`src/rtl/mux_scan_pkg.sv`:
```
// Shared types and constants for the mux scan controller.
package mux_scan_pkg;

   typedef enum logic {
      IDLE = 1'b0,
      SCAN = 1'b1
   } state_e;

   localparam int DEF_SEL_W = 2;
   localparam int DEF_DWELL = 4;
   localparam int CNT_W     = 8;

endpackage : mux_scan_pkg

```
`src/rtl/mux_scan_ctrl_chk.sv`:
```
// Simulation checker for the scan controller configuration.
module mux_scan_ctrl_chk #(
   parameter int DWELL = 4
) (
   input logic clk,
   input logic rst
);

   // the dwell must fit the 8-bit counter and be at least one cycle
   a_dwell_range : assert property (@(posedge clk) disable iff (rst)
      ((DWELL >= 32'sd1) && (DWELL <= 32'sd255)));

endmodule : mux_scan_ctrl_chk

```
`src/rtl/scan_dwell_counter.sv`:
```
// Dwell counter: counts 0..DWELL-1 and flags the final cycle of each dwell.
module scan_dwell_counter
   import mux_scan_pkg::*;
#(
   parameter int DWELL = DEF_DWELL
) (
   input  logic clk,
   input  logic rst,
   input  logic clr,
   input  logic en,
   output logic last
);

   localparam logic [CNT_W-1:0] LAST_CNT = CNT_W'(DWELL - 1);

   logic [CNT_W-1:0] cnt_q;
   logic [CNT_W-1:0] cnt_d;

   // next count: clear wins, then wrap on last, else increment while enabled
   always_comb begin
      cnt_d = cnt_q;
      if (clr) begin
         cnt_d = {CNT_W{1'b0}};
      end else if (en) begin
         if (cnt_q == LAST_CNT) begin
            cnt_d = {CNT_W{1'b0}};
         end else begin
            cnt_d = cnt_q + CNT_W'(1);
         end
      end else begin
         cnt_d = cnt_q;
      end
   end

   // count register
   always_ff @(posedge clk or posedge rst) begin
      if (rst) begin
         cnt_q <= {CNT_W{1'b0}};
      end else begin
         cnt_q <= cnt_d;
      end
   end

   assign last = (cnt_q == LAST_CNT);

endmodule : scan_dwell_counter

```
`src/rtl/mux_scan_ctrl.sv`:
```
// Steps the mux select through every channel, samples y_in at the end of
// each dwell and publishes the collected bits as a frame with a valid pulse.
module mux_scan_ctrl
   import mux_scan_pkg::*;
#(
   parameter int SEL_W = DEF_SEL_W,
   parameter int DWELL = DEF_DWELL
) (
   input  logic                  clk,
   input  logic                  rst,
   input  logic                  start,
   input  logic                  cont,
   input  logic                  y_in,
   output logic [SEL_W-1:0]      sel,
   output logic                  busy,
   output logic [2**SEL_W-1:0]   frame,
   output logic                  frame_valid
);

   localparam int N = 2**SEL_W;
   localparam logic [SEL_W-1:0] SEL_LAST = {SEL_W{1'b1}};

   state_e           state_q, state_d;
   logic [SEL_W-1:0] sel_q, sel_d;
   logic             busy_q, busy_d;
   logic [N-1:0]     frame_q, frame_d;
   logic             fv_q, fv_d;
   logic [N-1:0]     shadow_q, shadow_d;
   logic             cnt_clr;
   logic             cnt_en;
   logic             cnt_last;

   scan_dwell_counter #(
      .DWELL (DWELL)
   ) u_cnt (
      .clk  (clk),
      .rst  (rst),
      .clr  (cnt_clr),
      .en   (cnt_en),
      .last (cnt_last)
   );

   mux_scan_ctrl_chk #(
      .DWELL (DWELL)
   ) u_chk (
      .clk (clk),
      .rst (rst)
   );

   // next-state and output computation for the IDLE/SCAN controller
   always_comb begin
      state_d  = state_q;
      sel_d    = sel_q;
      busy_d   = busy_q;
      frame_d  = frame_q;
      fv_d     = 1'b0;
      shadow_d = shadow_q;
      cnt_clr  = 1'b0;
      cnt_en   = 1'b0;
      case (state_q)
         IDLE: begin
            cnt_clr = 1'b1;
            sel_d   = {SEL_W{1'b0}};
            if (start) begin
               state_d  = SCAN;
               busy_d   = 1'b1;
               shadow_d = {N{1'b0}};
            end else begin
               busy_d   = 1'b0;
            end
         end
         SCAN: begin
            cnt_en = 1'b1;
            if (cnt_last) begin
               shadow_d[sel_q] = y_in;
               if (sel_q != SEL_LAST) begin
                  sel_d = sel_q + SEL_W'(1);
               end else begin
                  // last channel goes straight into the frame, not via shadow
                  frame_d        = shadow_q;
                  frame_d[N-1]   = y_in;
                  fv_d           = 1'b1;
                  sel_d          = {SEL_W{1'b0}};
                  shadow_d       = {N{1'b0}};
                  if (cont) begin
                     busy_d  = 1'b1;
                  end else begin
                     state_d = IDLE;
                     busy_d  = 1'b0;
                  end
               end
            end else begin
               sel_d = sel_q;
            end
         end
         default: begin
            state_d  = IDLE;
            sel_d    = {SEL_W{1'b0}};
            busy_d   = 1'b0;
            shadow_d = {N{1'b0}};
            cnt_clr  = 1'b1;
         end
      endcase
   end

   // controller state and registered outputs
   always_ff @(posedge clk or posedge rst) begin
      if (rst) begin
         state_q  <= IDLE;
         sel_q    <= {SEL_W{1'b0}};
         busy_q   <= 1'b0;
         frame_q  <= {N{1'b0}};
         fv_q     <= 1'b0;
         shadow_q <= {N{1'b0}};
      end else begin
         state_q  <= state_d;
         sel_q    <= sel_d;
         busy_q   <= busy_d;
         frame_q  <= frame_d;
         fv_q     <= fv_d;
         shadow_q <= shadow_d;
      end
   end

   assign sel         = sel_q;
   assign busy        = busy_q;
   assign frame       = frame_q;
   assign frame_valid = fv_q;

endmodule : mux_scan_ctrl

```
`config.mk`:
```
export PLATFORM = ihp-sg13g2
export DESIGN_NAME = mux_scan_ctrl
export DESIGN_NICKNAME = d
export VERILOG_FILES = /design/src/rtl/mux_scan_pkg.sv /design/src/rtl/mux_scan_ctrl_chk.sv /design/src/rtl/scan_dwell_counter.sv /design/src/rtl/mux_scan_ctrl.sv
export SDC_FILE = /design/constraint.sdc
export NUM_CORES = 1
export LEC_CHECK = 0
export BUFFER_PORTS_ARGS = -buffer_cell sg13g2_buf_4
export CAP_MARGIN = 10
export CORE_MARGIN = 24
export CORE_UTILIZATION = 35
export DETAILED_ROUTE_END_ITERATION = 8
export PLACE_DENSITY = 0.52
export SETUP_SLACK_MARGIN = 0.1
export SLEW_MARGIN = 20
export SYNTH_ARGS = -nofsm -noshare
export SYNTH_HDL_FRONTEND = slang
export SYNTH_SLANG_ARGS = --single-unit
```
`constraint.sdc`:
```
create_clock -name clk -period 3.89 [get_ports clk]
set_clock_uncertainty 0.2 [all_clocks]
set_input_delay 1.167 -clock clk [delete_from_list [all_inputs] [get_ports clk]]
set_output_delay 1.167 -clock clk [all_outputs]
set_load 0.05 [all_outputs]
```
`ihp-sg13g2_excerpts/config.mk`:
```
# Some lines of ihp-sg13g2/config.mk
# A value set with ?= is a default, which the design's own settings replace.
export DONT_USE_CELLS += \
sg13g2_lgcp_1 \
sg13g2_sighold \
sg13g2_slgcp_1 \
sg13g2_dfrbp_2
export IO_PLACER_V ?= Metal2
export IO_PLACER_H ?= Metal3
export MIN_ROUTING_LAYER    ?= Metal2
export MAX_ROUTING_LAYER    ?= Metal5
```
`ihp-sg13g2_excerpts/tech.lef`:
```
# Some lines of ihp-sg13g2/lef/sg13g2_tech.lef
LAYER Metal1
  TYPE ROUTING ;
  DIRECTION HORIZONTAL ;
  PITCH 0.42 ;
  WIDTH 0.16 ;
END Metal1
LAYER Metal2
  TYPE ROUTING ;
  DIRECTION VERTICAL ;
  PITCH 0.48 ;
  WIDTH 0.20 ;
END Metal2
LAYER Metal3
  TYPE ROUTING ;
  DIRECTION HORIZONTAL ;
  PITCH 0.42 ;
  WIDTH 0.20 ;
END Metal3
LAYER Metal4
  TYPE ROUTING ;
  DIRECTION VERTICAL ;
  PITCH 0.48 ;
  WIDTH 0.20 ;
END Metal4
LAYER Metal5
  TYPE ROUTING ;
  DIRECTION HORIZONTAL ;
  PITCH 0.42 ;
  WIDTH 0.20 ;
END Metal5
# Some lines of ihp-sg13g2/lef/sg13g2_stdcell.lef
SITE CoreSite
  CLASS CORE ;
  SIZE 0.48 BY 3.78 ;
END CoreSite
```
`ihp-sg13g2_excerpts/setRC.tcl`:
```
# Some lines of ihp-sg13g2/setRC.tcl
# kohm/um and pF/um, for estimates until the routed wires are extracted.
set_layer_rc -layer Metal2 -resistance 2.53519E-03 -capacitance 1.69121E-04
set_layer_rc -layer Metal3 -resistance 1.54329E-03 -capacitance 1.82832E-04
set_layer_rc -layer Metal4 -resistance 6.31424E-04 -capacitance 1.66454E-04
set_layer_rc -layer Metal5 -resistance 6.84051E-04 -capacitance 8.57431E-05
set_wire_rc -signal -resistance 2.07259E-03 -capacitance 1.73072E-04
set_wire_rc -clock -resistance 2.48603E-03 -capacitance 1.44812E-04
```
`ihp-sg13g2_excerpts/cells.lib`:
```
/* Excerpt of the cell library that the flow read, with its values unchanged. Cells: for some kinds
   of gate, the type with the most instances after synthesis (run 1). Some cells of the worst setup
   path after synthesis (run 1) are included. Delay tables are given for some arcs of that path, cut
   to the rows and columns near its slews and loads. Of an arc's conditions, only those that set its
   delay on the path are kept. The other tables are samples, cut to their first index points. Other
   cells, attributes and tables are omitted. */
/* ihp-sg13g2/lib/sg13g2_stdcell_typ_1p20V_25C.lib */
library (sg13g2_stdcell_typ_1p20V_25C) {
  delay_model : table_lookup;
  capacitive_load_unit (1,pf);
  leakage_power_unit : "1pW";
  time_unit : "1ns";
  voltage_unit : "1V";
  input_threshold_pct_fall : 50;
  input_threshold_pct_rise : 50;
  nom_temperature : 25;
  nom_voltage : 1.2;
  output_threshold_pct_fall : 50;
  output_threshold_pct_rise : 50;
  slew_lower_threshold_pct_fall : 20;
  slew_lower_threshold_pct_rise : 20;
  slew_upper_threshold_pct_fall : 80;
  slew_upper_threshold_pct_rise : 80;
  operating_conditions (sg13g2_stdcell_typ_1p20V_25C) {
    process : 1;
    temperature : 25;
    voltage : 1.2;
  }
  lu_table_template (TIMING_DELAY_7x7ds1) {
    variable_1 : input_net_transition;
    variable_2 : total_output_net_capacitance;
  }
  power_lut_template (passive_POWER_7x1ds1) {
    variable_1 : input_transition_time;
  }
  cell (sg13g2_a22oi_1) {
    area : 10.8486;
    pin (Y) {
      direction : "output";
      function : "!((A1*A2)+(B1*B2))";
      max_capacitance : 0.3;
      timing () {
        related_pin : "B1";
        timing_sense : negative_unate;
        timing_type : combinational;
        when : "(A1 * !A2)";
        cell_fall (TIMING_DELAY_7x7ds1) {
          index_1 ("0.0966, 0.174, 0.3294");
          index_2 ("0.001, 0.0234");
          values ( \
            "0.0650739, 0.169775", \
            "0.0807496, 0.201356", \
            "0.101953, 0.253105" \
          );
        }
      }
    }
    pin (A1) {
      direction : "input";
      capacitance : 0.00310361;
    }
    pin (A2) {
      direction : "input";
      capacitance : 0.00309569;
    }
    pin (B1) {
      direction : "input";
      capacitance : 0.00303787;
    }
    pin (B2) {
      direction : "input";
      capacitance : 0.00301539;
    }
  }
  cell (sg13g2_dfrbpq_1) {
    area : 48.9888;
    cell_leakage_power : 510.516;
    pin (Q) {
      direction : "output";
      function : "IQ";
      max_capacitance : 0.3;
    }
    pin (CLK) {
      direction : "input";
      capacitance : 0.00276968;
      internal_power () {
        rise_power (passive_POWER_7x1ds1) {
          index_1 ("0.0186, 0.0966, 0.174");
          values ( \
            "0.0110468, 0.0106605, 0.0106869" \
          );
        }
      }
    }
    pin (D) {
      direction : "input";
      capacitance : 0.00141962;
    }
    pin (RESET_B) {
      direction : "input";
      capacitance : 0.00508666;
    }
    ff (IQ,IQN) {
      clear : "RESET_B'";
      clocked_on : "CLK";
      next_state : "D";
    }
  }
  cell (sg13g2_inv_1) {
    area : 5.4432;
    cell_leakage_power : 63.0032;
    pin (Y) {
      direction : "output";
      function : "!(A)";
      max_capacitance : 0.3;
      timing () {
        related_pin : "A";
        timing_sense : negative_unate;
        timing_type : combinational;
        cell_fall (TIMING_DELAY_7x7ds1) {
          index_1 ("0.0186, 0.0966");
          index_2 ("0.001, 0.0234, 0.039");
          values ( \
            "0.0198838, 0.0721482, 0.106608", \
            "0.0396842, 0.11785, 0.155482" \
          );
        }
      }
    }
    pin (A) {
      direction : "input";
      capacitance : 0.00286745;
    }
  }
  cell (sg13g2_mux2_1) {
    area : 18.144;
    cell_leakage_power : 246.339;
    pin (X) {
      direction : "output";
      function : "(!S*A0)+(S*A1)";
      max_capacitance : 0.3;
    }
    pin (A0) {
      direction : "input";
      capacitance : 0.00278055;
    }
    pin (A1) {
      direction : "input";
      capacitance : 0.00288461;
    }
    pin (S) {
      direction : "input";
      capacitance : 0.00505031;
    }
  }
  cell (sg13g2_nor2_1) {
    area : 7.2576;
    cell_leakage_power : 82.9235;
    pin (Y) {
      direction : "output";
      function : "!(A+B)";
      max_capacitance : 0.3;
    }
    pin (A) {
      direction : "input";
      capacitance : 0.00304068;
    }
    pin (B) {
      direction : "input";
      capacitance : 0.00291906;
    }
  }
  cell (sg13g2_nor3_1) {
    area : 9.072;
    pin (Y) {
      direction : "output";
      function : "!(A+B+C)";
      max_capacitance : 0.3;
      timing () {
        related_pin : "A";
        timing_sense : negative_unate;
        timing_type : combinational;
        cell_rise (TIMING_DELAY_7x7ds1) {
          index_1 ("0.0186, 0.0966");
          index_2 ("0.001, 0.0234");
          values ( \
            "0.0767666, 0.275602", \
            "0.10234, 0.302984" \
          );
        }
      }
    }
    pin (A) {
      direction : "input";
      capacitance : 0.00301098;
    }
    pin (B) {
      direction : "input";
      capacitance : 0.00302226;
    }
    pin (C) {
      direction : "input";
      capacitance : 0.00289876;
    }
  }
  cell (sg13g2_o21ai_1) {
    area : 9.072;
    pin (Y) {
      direction : "output";
      function : "!((A1+A2)*B1)";
      max_capacitance : 0.3;
      timing () {
        related_pin : "A2";
        timing_sense : negative_unate;
        timing_type : combinational;
        cell_rise (TIMING_DELAY_7x7ds1) {
          index_1 ("0.0186, 0.0966");
          index_2 ("0.001, 0.0234");
          values ( \
            "0.0584838, 0.216364", \
            "0.0878974, 0.251992" \
          );
        }
      }
    }
    pin (A1) {
      direction : "input";
      capacitance : 0.00337155;
    }
    pin (A2) {
      direction : "input";
      capacitance : 0.0033406;
    }
    pin (B1) {
      direction : "input";
      capacitance : 0.00320963;
    }
  }
  cell (sg13g2_xnor2_1) {
    area : 14.5152;
    cell_leakage_power : 194.767;
    pin (Y) {
      direction : "output";
      function : "!(A^B)";
      max_capacitance : 0.3;
    }
    pin (A) {
      direction : "input";
      capacitance : 0.00562179;
    }
    pin (B) {
      direction : "input";
      capacitance : 0.00508831;
    }
  }
}
```
---- Use of the excerpt's cells after synthesis (run 1) ----
instances and area
  cell type                      number  total area (µm²)
  dfrbpq_1                       20      979.8
  nor2_1                         12      87.1
  xnor2_1                        5       72.6
  inv_1                          5       27.2
  mux2_1                         4       72.6
  nor3_1                         3       27.2
  o21ai_1                        3       27.2
  a22oi_1                        1       10.8
  types not in the excerpt (13)  31      342.9
  total                          84      1647.4

---- Worst setup path after synthesis (run 1), arc by arc ----
No wires, ideal clock.
start of the path
  kind .................................... input-to-reg
  arrival at the input port ............... 1.1670 ns
arcs
  cell type  timing arc  edge in and out  input transition (ns)  load capacitance (pF)  arc delay (ns)
  inv_1      A -> Y      rise -> fall     0.0000                 0.0056                 0.0246
  nor3_1     A -> Y      fall -> rise     0.0202                 0.0063                 0.1241
  a22oi_1    B1 -> Y     rise -> fall     0.1446                 0.0032                 0.0858
  o21ai_1    A2 -> Y     fall -> rise     0.0911                 0.0014                 0.0888
at the end point
  arrival ................................. 1.4904 ns
  required time ........................... 3.5576 ns
  setup slack ............................. 2.0672 ns

==> run summary, run 1 <==
post-route setup slack - 1890 ps
Worst-Margin Slew - 287 ps
Reg2Reg Depth - 4
status - finished clean
Yosys top cell by area - dfrbpq_1
share of layout cells above drive strength 1 - 0.196
Layout area overhead - 13.8%
Worst Path Buf+Inv - 1
CP startpoint kind - flip-flop
reg2reg start - u_cnt.cnt_q[5]
root buffer cell - buf_2
Post-Synthesis Cells - 84
die area - 13600 um2
gr usage total - 0.0293
GR peak layer - Metal2
Placer Congestion - 0.490
Worst Path Max Fanout - 7
required time worst endpoint - 2520 ps
Detailed Route WL - 2560 um
Final Hold Vio Count - 0
grt total ovfl - 0
Hold Path Class - flip-flop to flip-flop
worst hold start - u_cnt.cnt_q[0]
clock buffer depth - 2
Max VDD drop - 3480 uV
number of global-route vias before repair - 664
worst rel slew slack - 0.885
top cell type's share of synthesized area - 0.595
post-route ant nets - 0
Top FF cell, synth - dfrbpq_1
drt first pass iters - 3
Syn Std Cell Area - 1650 um2
max incr delay on CP - 270 ps
first-pass GRT wire length - 4200 um
critical-path cell list - buf_4
worst reg2reg setup slack - 2340 ps
WP data arrival - 640 ps
max-fanout violation count - 0
FMAX - 0.499 GHz
CTS Hold Buffers Added - 0
pre-CTS WS - 1900 ps
Power Dens Cells - 363 nW/um2
DRC violation count after routing - 0
GR Util Metal3 - 0.0510
Hold Path Sink - u_cnt.cnt_q[0]
unrepaired setup endpoints after global routing - false
Avg Cell Area, Syn - 19.6 um2
GRT Metal4 Usage - 0
setup tns final - 0 ps
Die Y - 117 um
WL Metal3 - 1320 um
hold depth - 1
global routing Metal2 resource utilization - 0.0680
initial antenna violation count - 0
fillers - 270
MaxCap Viol Count - 0
CP Class - flip-flop to output port
Setup crit end kind - output port
Core Rows - 17
n_taps - 0
setup bufs post-CTS - 0
core area - 4380 um2
period utilization - 0.515
Worst-Skew Late Latency - 200 ps
Vias - 603
post-CTS sizing - 0
starting DRC count in detailed routing - 46
sequential cell area fraction in the yosys report - 0.595
via-per-instance ratio - 5.91
largest net degree at the start of global routing - 9
fin nets - 109
Synth Warn # - 1
reg2reg end - frame[3]
wl on Metal2 - 1240 um
minimum clock period - 2000 ps
register bit total from synthesis - 20
ant diodes - 0
dpl hpwl - 1930 um
Synth cell types - 21
wire length on Metal4 - 9 um
Horiz. Die Dim - 117 um
CP top delay family - flip-flops
Post-synth top cells - 20 x dfrbpq_1, 12 x nor2_1, 5 x inv_1, 5 x xnor2_1
Mapped Nets - 89
Setup violations, final - 0
clk slew on worst S/H paths - 60 ps
PortBufs - 12
Starting Density - 0.376
H-Tree Depth - 2
Top Ports - 13
DR WL/cell - 25.1 um
synth top area cells - dfrbpq_1 59%, nor2_1 5.3%, mux2_1 4.4%, xnor2_1 4.4%, xor2_1 3.5%
critical path's slowest cell - dfrbpq_1
LEAKAGE - 164 nW
Num CTS Buffers - 5
count leader, synth - dfrbpq_1
Final Max Slew Viols - 0
TritonCTS clock tree - built
CTS Sinks - 20
## worst register-to-register path: stages (launching register included)
cell and delay, ps:
dfrbpq_1 220, nor4_2 200, nand4_1 300, nor3_2 300, mux2_1 220
## cells in the final DEF (no fill, tap or decap), drive strengths merged, types with 2 or more instances in the layout
cell type,n
a21oi,2
and2,3
and3,2
and4,2
buf,20
dfrbpq,20
inv,5
mux2,4
nand2,4
nand2b,2
nand3,4
nand4,3
nor2,12
nor3,4
o21ai,3
xnor2,5
xor2,4
## kinds of logic (layout without fill, tap and decap cells)
group | after synthesis | after routing | share of synthesized area
xor gates and xnor gates | 9 | 9 | 0.0793
buffers and inverters | 7 | 25 | 0.0253
AOI/OAI and AO/OA | 6 | 6 | 0.0341
DFF | 20 | 20 | 0.595
and+or+nand+nor | 38 | 38 | 0.222
muxes | 4 | 4 | 0.0441
## metal layers
layer	share of wire	up-vias
Metal5	0	-
Metal4	0.0035	0
Metal3	0.51	2
Metal2	0.48	265
Metal1	-	336
## where the power goes
part | internal, mW | switching (mW)
clock network | 0.0256 | 0.0437
registers | 0.383 | 0.0458
logic | 0.0806 | 0.101
total | 0.489 | 0.190
## state kept, by name, summed over array words and instances (netlist names)
name	flops
frame_valid	1
shadow_q	3
frame	4
state_q	1
busy	1
sel	2
u_cnt.cnt_q	8
## how the worst max path moves through the flow
| stage | startpoint | to | slack (ps) | cells past startpoint |
|---|---|---|---|---|
| global route | sel[0] | sel[0] | 1820 | 1 |
| CTS | sel[0] | sel[0] | 1870 | 1 |
| global placement | rst | frame[2] | 1910 | 3 |
| detailed placement | rst | frame[1] | 1900 | 3 |
| finish | sel[0] | sel[0] | 1890 | 1 |
| floorplan | rst | busy | 1990 | 1 |
## per-stage QoR
step                std cells   util  total power, mW  area (um2)  hold slack (ps)
floorplan                  84      -            0.555        1650             59.6
global placement           97  0.418            0.616        1830             81.2
detailed placement         97  0.418            0.619        1830             83.6
CTS                       102  0.428            0.685        1870             99.5
global route              102  0.428            0.716        1870              118
finish                    102  0.428            0.680        1870             92.6
## area by class of cell
| class | instances | area, um2 | area share |
|---|---|---|---|
| timing repair buffer | 15 | 196 | 0.105 |
| inverter | 5 | 27.2 | 0.0145 |
| clock buffer | 5 | 45.4 | 0.0242 |
| sequential | 20 | 980 | 0.523 |
| multi-input combinational | 57 | 626 | 0.334 |
Note: power is estimated with default switching activity, not from simulation.
==> run 2: changes to the inputs <==
==> constraint.sdc (replaced) <==
create_clock -name clk -period 2 [get_ports clk]
set_clock_uncertainty 0.2 [all_clocks]
set_input_delay 0.6 -clock clk [delete_from_list [all_inputs] [get_ports clk]]
set_output_delay 0.6 -clock clk [all_outputs]
set_load 0.05 [all_outputs]
==> run 2 against run 1 <==
Final area is the same. Routed wire length shrank 0.31%. First-iteration DRC count shrank 50%. Core utilization is the same. Combinational power grew 95%. Global-route usage is essentially flat. Worst hold slack gained 6.8 ps. Non-clock buffer count is the same. Sequential power grew 94%. Critical endpoint is now frame[1].
==> run summary, run 2 (synthesized netlist as in run 1, its figures left out) <==
core area - 4380 um2 (unchanged)
Num CTS Buffers - 5 (unchanged)
commonest non-fill, non-tap cell in the layout - dfrbpq_1 (unchanged)
leading cell types in the layout, fill and taps excluded - 20 x dfrbpq_1, 12 x nor2_1, 12 x buf_4 (unchanged)
Core Rows - 17 (unchanged)
internal power - 0.952 mW (was 0.489 mW)
required time worst endpoint - 1870 ps (was 2520 ps)
Hold Path Sink - u_cnt.cnt_q[0] (unchanged)
Vias - 637 (was 603)
die area - 13600 um2 (unchanged)
DRC violation count after routing - 0 (unchanged)
Seq pwr share - 0.632 (was 0.631)
reg2reg start - u_cnt.cnt_q[5] (unchanged)
Top Ports - 13 (unchanged)
hold depth - 1 (unchanged)
dpl hpwl - 1960 um (was 1930 um)
Logic pwr share - 0.267 (about the same)
CP startpoint kind - flip-flop (unchanged)
Setup crit end kind - flip-flop (was output port)
via-per-instance ratio - 6.25 (was 5.91)
root buffer cell - buf_2 (unchanged)
Starting Density - 0.376 (unchanged)
largest net degree at the start of global routing - 9 (unchanged)
MaxCap Viol Count - 0 (unchanged)
FMAX - 0.671 GHz
LEAKAGE - 162 nW (was 164 nW)
max layer used - Metal4 (unchanged)
post-route ant nets - 0 (unchanged)
Power Dens Cells - 704 nW/um2 (was 363 nW/um2)
drt first pass iters - 4 (was 3)
Hold Path Class - flip-flop to flip-flop (unchanged)
first-pass GRT wire length - 4280 um (was 4200 um)
PortBufs - 12 (unchanged)
starting DRC count in detailed routing - 23 (was 46)
Setup violations, final - 0 (unchanged)
WL Metal3 - 1320 um (unchanged)
Reg2Reg Depth - 4 (unchanged)
number of global-route vias before repair - 701 (was 664)
Worst-Skew Late Latency - 190 ps (was 200 ps)
setup bufs post-CTS - 0 (unchanged)
grt total ovfl - 0 (unchanged)
Die Y - 117 um (unchanged)
ant diodes - 0 (unchanged)
Placer Congestion - 0.489 (was 0.490)
Worst-Margin Slew - 264 ps (was 287 ps)
Worst Path Max Fanout - 6 (was 7)
TritonCTS clock tree - built (unchanged)
post-route setup slack - 510 ps (was 1890 ps)
Max VDD drop - 3160 uV (was 3480 uV)
H-Tree Depth - 2 (unchanged)
reg2reg end - frame[1] (was frame[3])
area occupied by multi-input gates - 626 um2 (unchanged)
minimum clock period - 1490 ps
post-CTS sizing - 0 (unchanged)
clk slew on worst S/H paths - 60 ps (about the same)
n_taps - 0 (unchanged)
Biggest register - u_cnt.cnt_q (unchanged)
Final Max Slew Viols - 0 (unchanged)
WP data arrival - 1370 ps (was 640 ps)
status - finished clean (unchanged)
switch share - 0.278 (was 0.280)
CTS Sinks - 20 (unchanged)
pre-CTS WS - 504 ps (was 1900 ps)
period utilization - 0.745
Layout area overhead - 13.8% (unchanged)
max-fanout violation count - 0 (unchanged)
initial antenna violation count - 0 (unchanged)
wire length on Metal4 - 24 um (was 9 um)
gr usage total - 0.0290 (was 0.0293)
sw power - 0.367 mW (was 0.190 mW)
Clk pwr share - 0.101 (was 0.102)
fin nets - 109 (unchanged)
setup tns final - 0 ps (unchanged)
worst reg2reg setup slack - 510 ps (was 2340 ps)
share of layout cells above drive strength 1 - 0.196 (unchanged)
CTS Hold Buffers Added - 0 (unchanged)
wl on Metal2 - 1210 um (was 1240 um)
Detailed Route WL - 2550 um (was 2560 um)
fillers - 278 (was 270)
DR WL/cell - 25.0 um (was 25.1 um)
unrepaired setup endpoints after global routing - false (unchanged)
register area - 980 um2 (unchanged)
Final Hold Vio Count - 0 (unchanged)
worst rel slew slack - 0.895 (was 0.885)
flip-flop count of the largest register after layout - 8 (unchanged)
CP Class - flip-flop to flip-flop (was flip-flop to output port)
clock buffer depth - 2 (unchanged)
Horiz. Die Dim - 117 um (unchanged)
worst hold start - u_cnt.cnt_q[0] (unchanged)
## run 2: cell counts in the layout (fill, tap and decap cells not counted)
No cell type changed its count.
## run 2: worst max-delay path by stage
stage | slack, ps | end | from
6_report | 510 | frame[1] | u_cnt.cnt_q[5]
5_1_grt | 370 | frame[1] | u_cnt.cnt_q[5]
4_1_cts | 480 | frame[3] | u_cnt.cnt_q[5]
3_5_place_dp | 500 | frame[3] | u_cnt.cnt_q[5]
3_3_place_gp | 580 | u_cnt.cnt_q[7] | rst
2_1_floorplan | 640 | frame[0] | sel[0]
## run 2: worst max-delay path, cell delays in order, from the launching register on
cell and delay [ps]:
dfrbpq_1 220, nor4_2 190, nand4_1 270, nor3_2 270, mux2_1 220
## run 2: final cells by class
class / count / share of cell area
clock buffers: 5 / 0.0242
inverters: 5 / 0.0145
multi-input cells: 57 / 0.334
flip-flops and latches: 20 / 0.523
repair buffers: 15 / 0.105
## run 2: per-layer routing
layer	global-route usage	up-vias
Metal1	-	339
Metal4	0	0
Metal3	0.0552	4
Metal2	0.0612	294
Metal5	0	-
## run 2: power groups by stage
stage,Combinational (mW),Clock (mW),Sequential [mW]
finish,0.353,0.133,0.834
CTS,0.360,0.136,0.836
global route,0.387,0.157,0.853
detailed placement,0.356,0,0.846
floorplan,0.172,0,0.907
global placement,0.353,0,0.844
## run 2: per-stage QoR
stage                     total power, mW  hold WS (ps)   util  instances  cell area, um2
after floorplan                      1.08          59.6      -         84            1650
after global placement               1.20          81.7  0.418         97            1830
after detailed placement             1.20          80.7  0.418         97            1830
after CTS                            1.33          97.8  0.428        102            1870
after global routing                 1.40           119  0.428        102            1870
final                                1.32          99.4  0.428        102            1870
==> run 3: changes to the inputs <==
--- a/config.mk
+++ b/config.mk
@@ -5,6 +5,7 @@
 export SDC_FILE = /design/constraint.sdc
 export NUM_CORES = 1
 export LEC_CHECK = 0
+export ABC_AREA = 1
 export BUFFER_PORTS_ARGS = -buffer_cell sg13g2_buf_4
 export CAP_MARGIN = 10
 export CORE_MARGIN = 24
==> constraint.sdc (replaced) <==
create_clock -name clk -period 1.55 [get_ports clk]
set_clock_uncertainty 0.2 [all_clocks]
set_input_delay 0.465 -clock clk [delete_from_list [all_inputs] [get_ports clk]]
set_output_delay 0.465 -clock clk [all_outputs]
set_load 0.05 [all_outputs]
==> run 3 against run 2 <==
Synthesized cell count up 32%. Non-clock buffer count rose by 1. Largest cell class unchanged. Worst setup slack lost 220 ps. Highest routed layer is now Metal3. Cell count up 27%. Via count is 12% higher. Register-to-register slack got worse by 130 ps. Core utilization is 0.84 points higher.
==> run summary, run 3 <==
Worst Path Buf+Inv - 1 (was 0)
Avg Cell Area, Syn - 15.5 um2 (was 19.6 um2)
Worst Path Max Fanout - 6 (unchanged)
n_taps - 0 (unchanged)
TritonCTS clock tree - built (unchanged)
Setup crit end kind - output port (was flip-flop)
core area - 4500 um2 (was 4380 um2)
CP top delay family - flip-flops (was simple AND/OR/NAND/NOR gates)
post-CTS sizing - 0 (unchanged)
Biggest register - u_cnt.cnt_q (unchanged)
compound-gate portion of the synthesized area - 0.0549 (was 0.0341)
mux cell area share after synthesis - 0 (was 0.0441)
Starting Density - 0.382 (was 0.376)
initial antenna violation count - 0 (unchanged)
top cell type's share of synthesized area - 0.570 (was 0.595)
status - finished clean (unchanged)
drt first pass iters - 4 (unchanged)
root buffer cell - buf_4 (was buf_2)
critical-path cell list - buf_4 (was nor4_2, nand4_1, nor3_2, mux2_1)
Synth cell types - 20 (was 21)
number of global-route vias before repair - 767 (was 701)
flip-flop count of the largest register after layout - 8 (unchanged)
reg2reg end - u_cnt.cnt_q[7] (was frame[1])
hold depth - 1 (unchanged)
largest family of logic cells by synthesized area - simple AND/OR/NAND/NOR gates (unchanged)
unrepaired setup endpoints after global routing - false (unchanged)
Stages on worst setup path - 1 (was 4)
clock buffer depth - 2 (unchanged)
fin nets - 137 (was 109)
die area - 13900 um2 (was 13600 um2)
Top FF cell, synth - dfrbpq_1 (unchanged)
starting DRC count in detailed routing - 45 (was 23)
dpl hpwl - 2140 um (was 1960 um)
required time worst endpoint - 880 ps (was 1870 ps)
synth top area cells - dfrbpq_1 57%, nand2_1 13%, nor2_1 5.9%, inv_1 4.1%, nor3_1 3.7% (was dfrbpq_1 59%, nor2_1 5.3%, mux2_1 4.4%, xnor2_1 4.4%, xor2_1 3.5%)
FMAX - 0.796 GHz
Post-synth top cells - 30 x nand2_1, 20 x dfrbpq_1, 14 x nor2_1, 13 x inv_1 (was 20 x dfrbpq_1, 12 x nor2_1, 5 x inv_1, 5 x xnor2_1)
area occupied by multi-input gates - 630 um2 (was 626 um2)
Mapped Nets - 116 (was 89)
via-per-instance ratio - 5.49 (was 6.25)
critical path's slowest cell - dfrbpq_1 (was nand4_1)
Setup violations, final - 0 (unchanged)
Final Hold Vio Count - 0 (unchanged)
post-route ant nets - 0 (unchanged)
Vias - 714 (was 637)
MaxCap Viol Count - 0 (unchanged)
Worst-Skew Late Latency - 180 ps (was 190 ps)
post-route cell area - 1970 um2 (was 1870 um2)
Die Y - 118 um (was 117 um)
register area - 980 um2 (unchanged)
Max VDD drop - 5730 uV (was 3160 uV)
H-Tree Depth - 2 (unchanged)
Final Max Slew Viols - 0 (unchanged)
CP Class - flip-flop to output port (was flip-flop to flip-flop)
gr usage total - 0.0289 (was 0.0290)
register bit total from synthesis - 20 (unchanged)
minimum clock period - 1260 ps
Yosys top cell by area - dfrbpq_1 (unchanged)
WP data arrival - 590 ps (was 1370 ps)
reg2reg start - u_cnt.cnt_q[0] (was u_cnt.cnt_q[5])
Core Rows - 17 (unchanged)
DRC violation count after routing - 0 (unchanged)
largest net degree at the start of global routing - 9 (unchanged)
CTS Hold Buffers Added - 0 (unchanged)
Layout area overhead - 14.2% (was 13.8%)
Worst-Margin Slew - 183 ps (was 264 ps)
Reg2Reg Depth - 5 (was 4)
commonest non-fill, non-tap cell in the layout - nand2_1 (was dfrbpq_1)
Hold Path Class - flip-flop to flip-flop (unchanged)
XOR/XNOR Fraction of Synth Area - 0 (was 0.0793)
share of layout cells above drive strength 1 - 0.185 (was 0.196)
worst hold start - u_cnt.cnt_q[0] (unchanged)
first-pass GRT wire length - 4300 um (was 4280 um)
Post-DP Area - 1890 um2 (was 1830 um2)
Top Ports - 13 (unchanged)
max incr delay on CP - 240 ps (was 270 ps)
worst rel slew slack - 0.927 (was 0.895)
ant diodes - 0 (unchanged)
worst reg2reg setup slack - 380 ps (was 510 ps)
count leader, synth - nand2_1 (was dfrbpq_1)
period utilization - 0.811
fillers - 289 (was 278)
Horiz. Die Dim - 118 um (was 117 um)
max-fanout violation count - 0 (unchanged)
clk slew on worst S/H paths - 40 ps (was 60 ps)
CP startpoint kind - flip-flop (unchanged)
setup bufs post-CTS - 0 (unchanged)
Power Dens Cells - 913 nW/um2 (was 704 nW/um2)
grt total ovfl - 0 (unchanged)
Synth Warn # - 1 (unchanged)
Post-Synthesis Cells - 111 (was 84)
leading cell types in the layout, fill and taps excluded - 30 x nand2_1, 20 x dfrbpq_1, 17 x buf_4 (was 20 x dfrbpq_1, 12 x nor2_1, 12 x buf_4)
Placer Congestion - 0.494 (was 0.489)
PortBufs - 12 (unchanged)
DR WL/cell - 20.3 um (was 25.0 um)
LEAKAGE - 166 nW (was 162 nW)
Syn Std Cell Area - 1720 um2 (was 1650 um2)
CTS Sinks - 20 (unchanged)
Detailed Route WL - 2640 um (was 2550 um)
Num CTS Buffers - 5 (unchanged)
sequential cell area fraction in the yosys report - 0.570 (was 0.595)
setup tns final - 0 ps (unchanged)
Hold Path Sink - u_cnt.cnt_q[0] (unchanged)
simple-gate share of the synthesized area - 0.311 (was 0.222)
## run 3: logic make-up after synthesis
family / Yosys count
flops: 20
simple gates: 65
buf+inv: 16
compound gates: 10
## run 3: per-layer routing
metal / vias to the layer above / wire length, um / share of wire / track usage
Metal5: - / 0 / 0 / 0
Metal1: 403 / - / - / -
Metal2: 311 / 1200 / 0.45 / 0.0591
Metal4: 0 / 0 / 0 / 0
Metal3: 0 / 1440 / 0.55 / 0.0563
## run 3: area by class of cell
class,instances,area share
clock buffers,5,0.0369
inverters,14,0.0397
multi-input cells,75,0.320
flip-flops and latches,20,0.499
repair buffers,16,0.104
## run 3: how the worst max path moves through the flow
stage / endpoint / slack, ps / startpoint
after CTS: sel[0] / 280 / sel[0]
after floorplan: busy / 350 / rst
after global routing: frame[1] / 240 / u_cnt.cnt_q[6]
after global placement: u_cnt.cnt_q[7] / 310 / rst
after detailed placement: u_cnt.cnt_q[7] / 310 / rst
final: sel[0] / 290 / sel[0]
## run 3: stage by stage
step	power (mW)	util	setup WS, ps	hold WS (ps)	instances
5_1_grt	1.90	0.436	244	99.2	130
2_1_floorplan	1.41	-	349	59.5	111
4_1_cts	1.82	0.436	281	90.6	130
6_report	1.79	0.436	294	87.5	130
3_3_place_gp	1.59	0.420	306	78.0	125
3_5_place_dp	1.60	0.420	310	79.2	125
## run 3: power by group
part | switching (mW) | internal (mW)
combinational | 0.314 | 0.193
clock | 0.101 | 0.118
sequential | 0.0956 | 0.973
total | 0.511 | 1.28
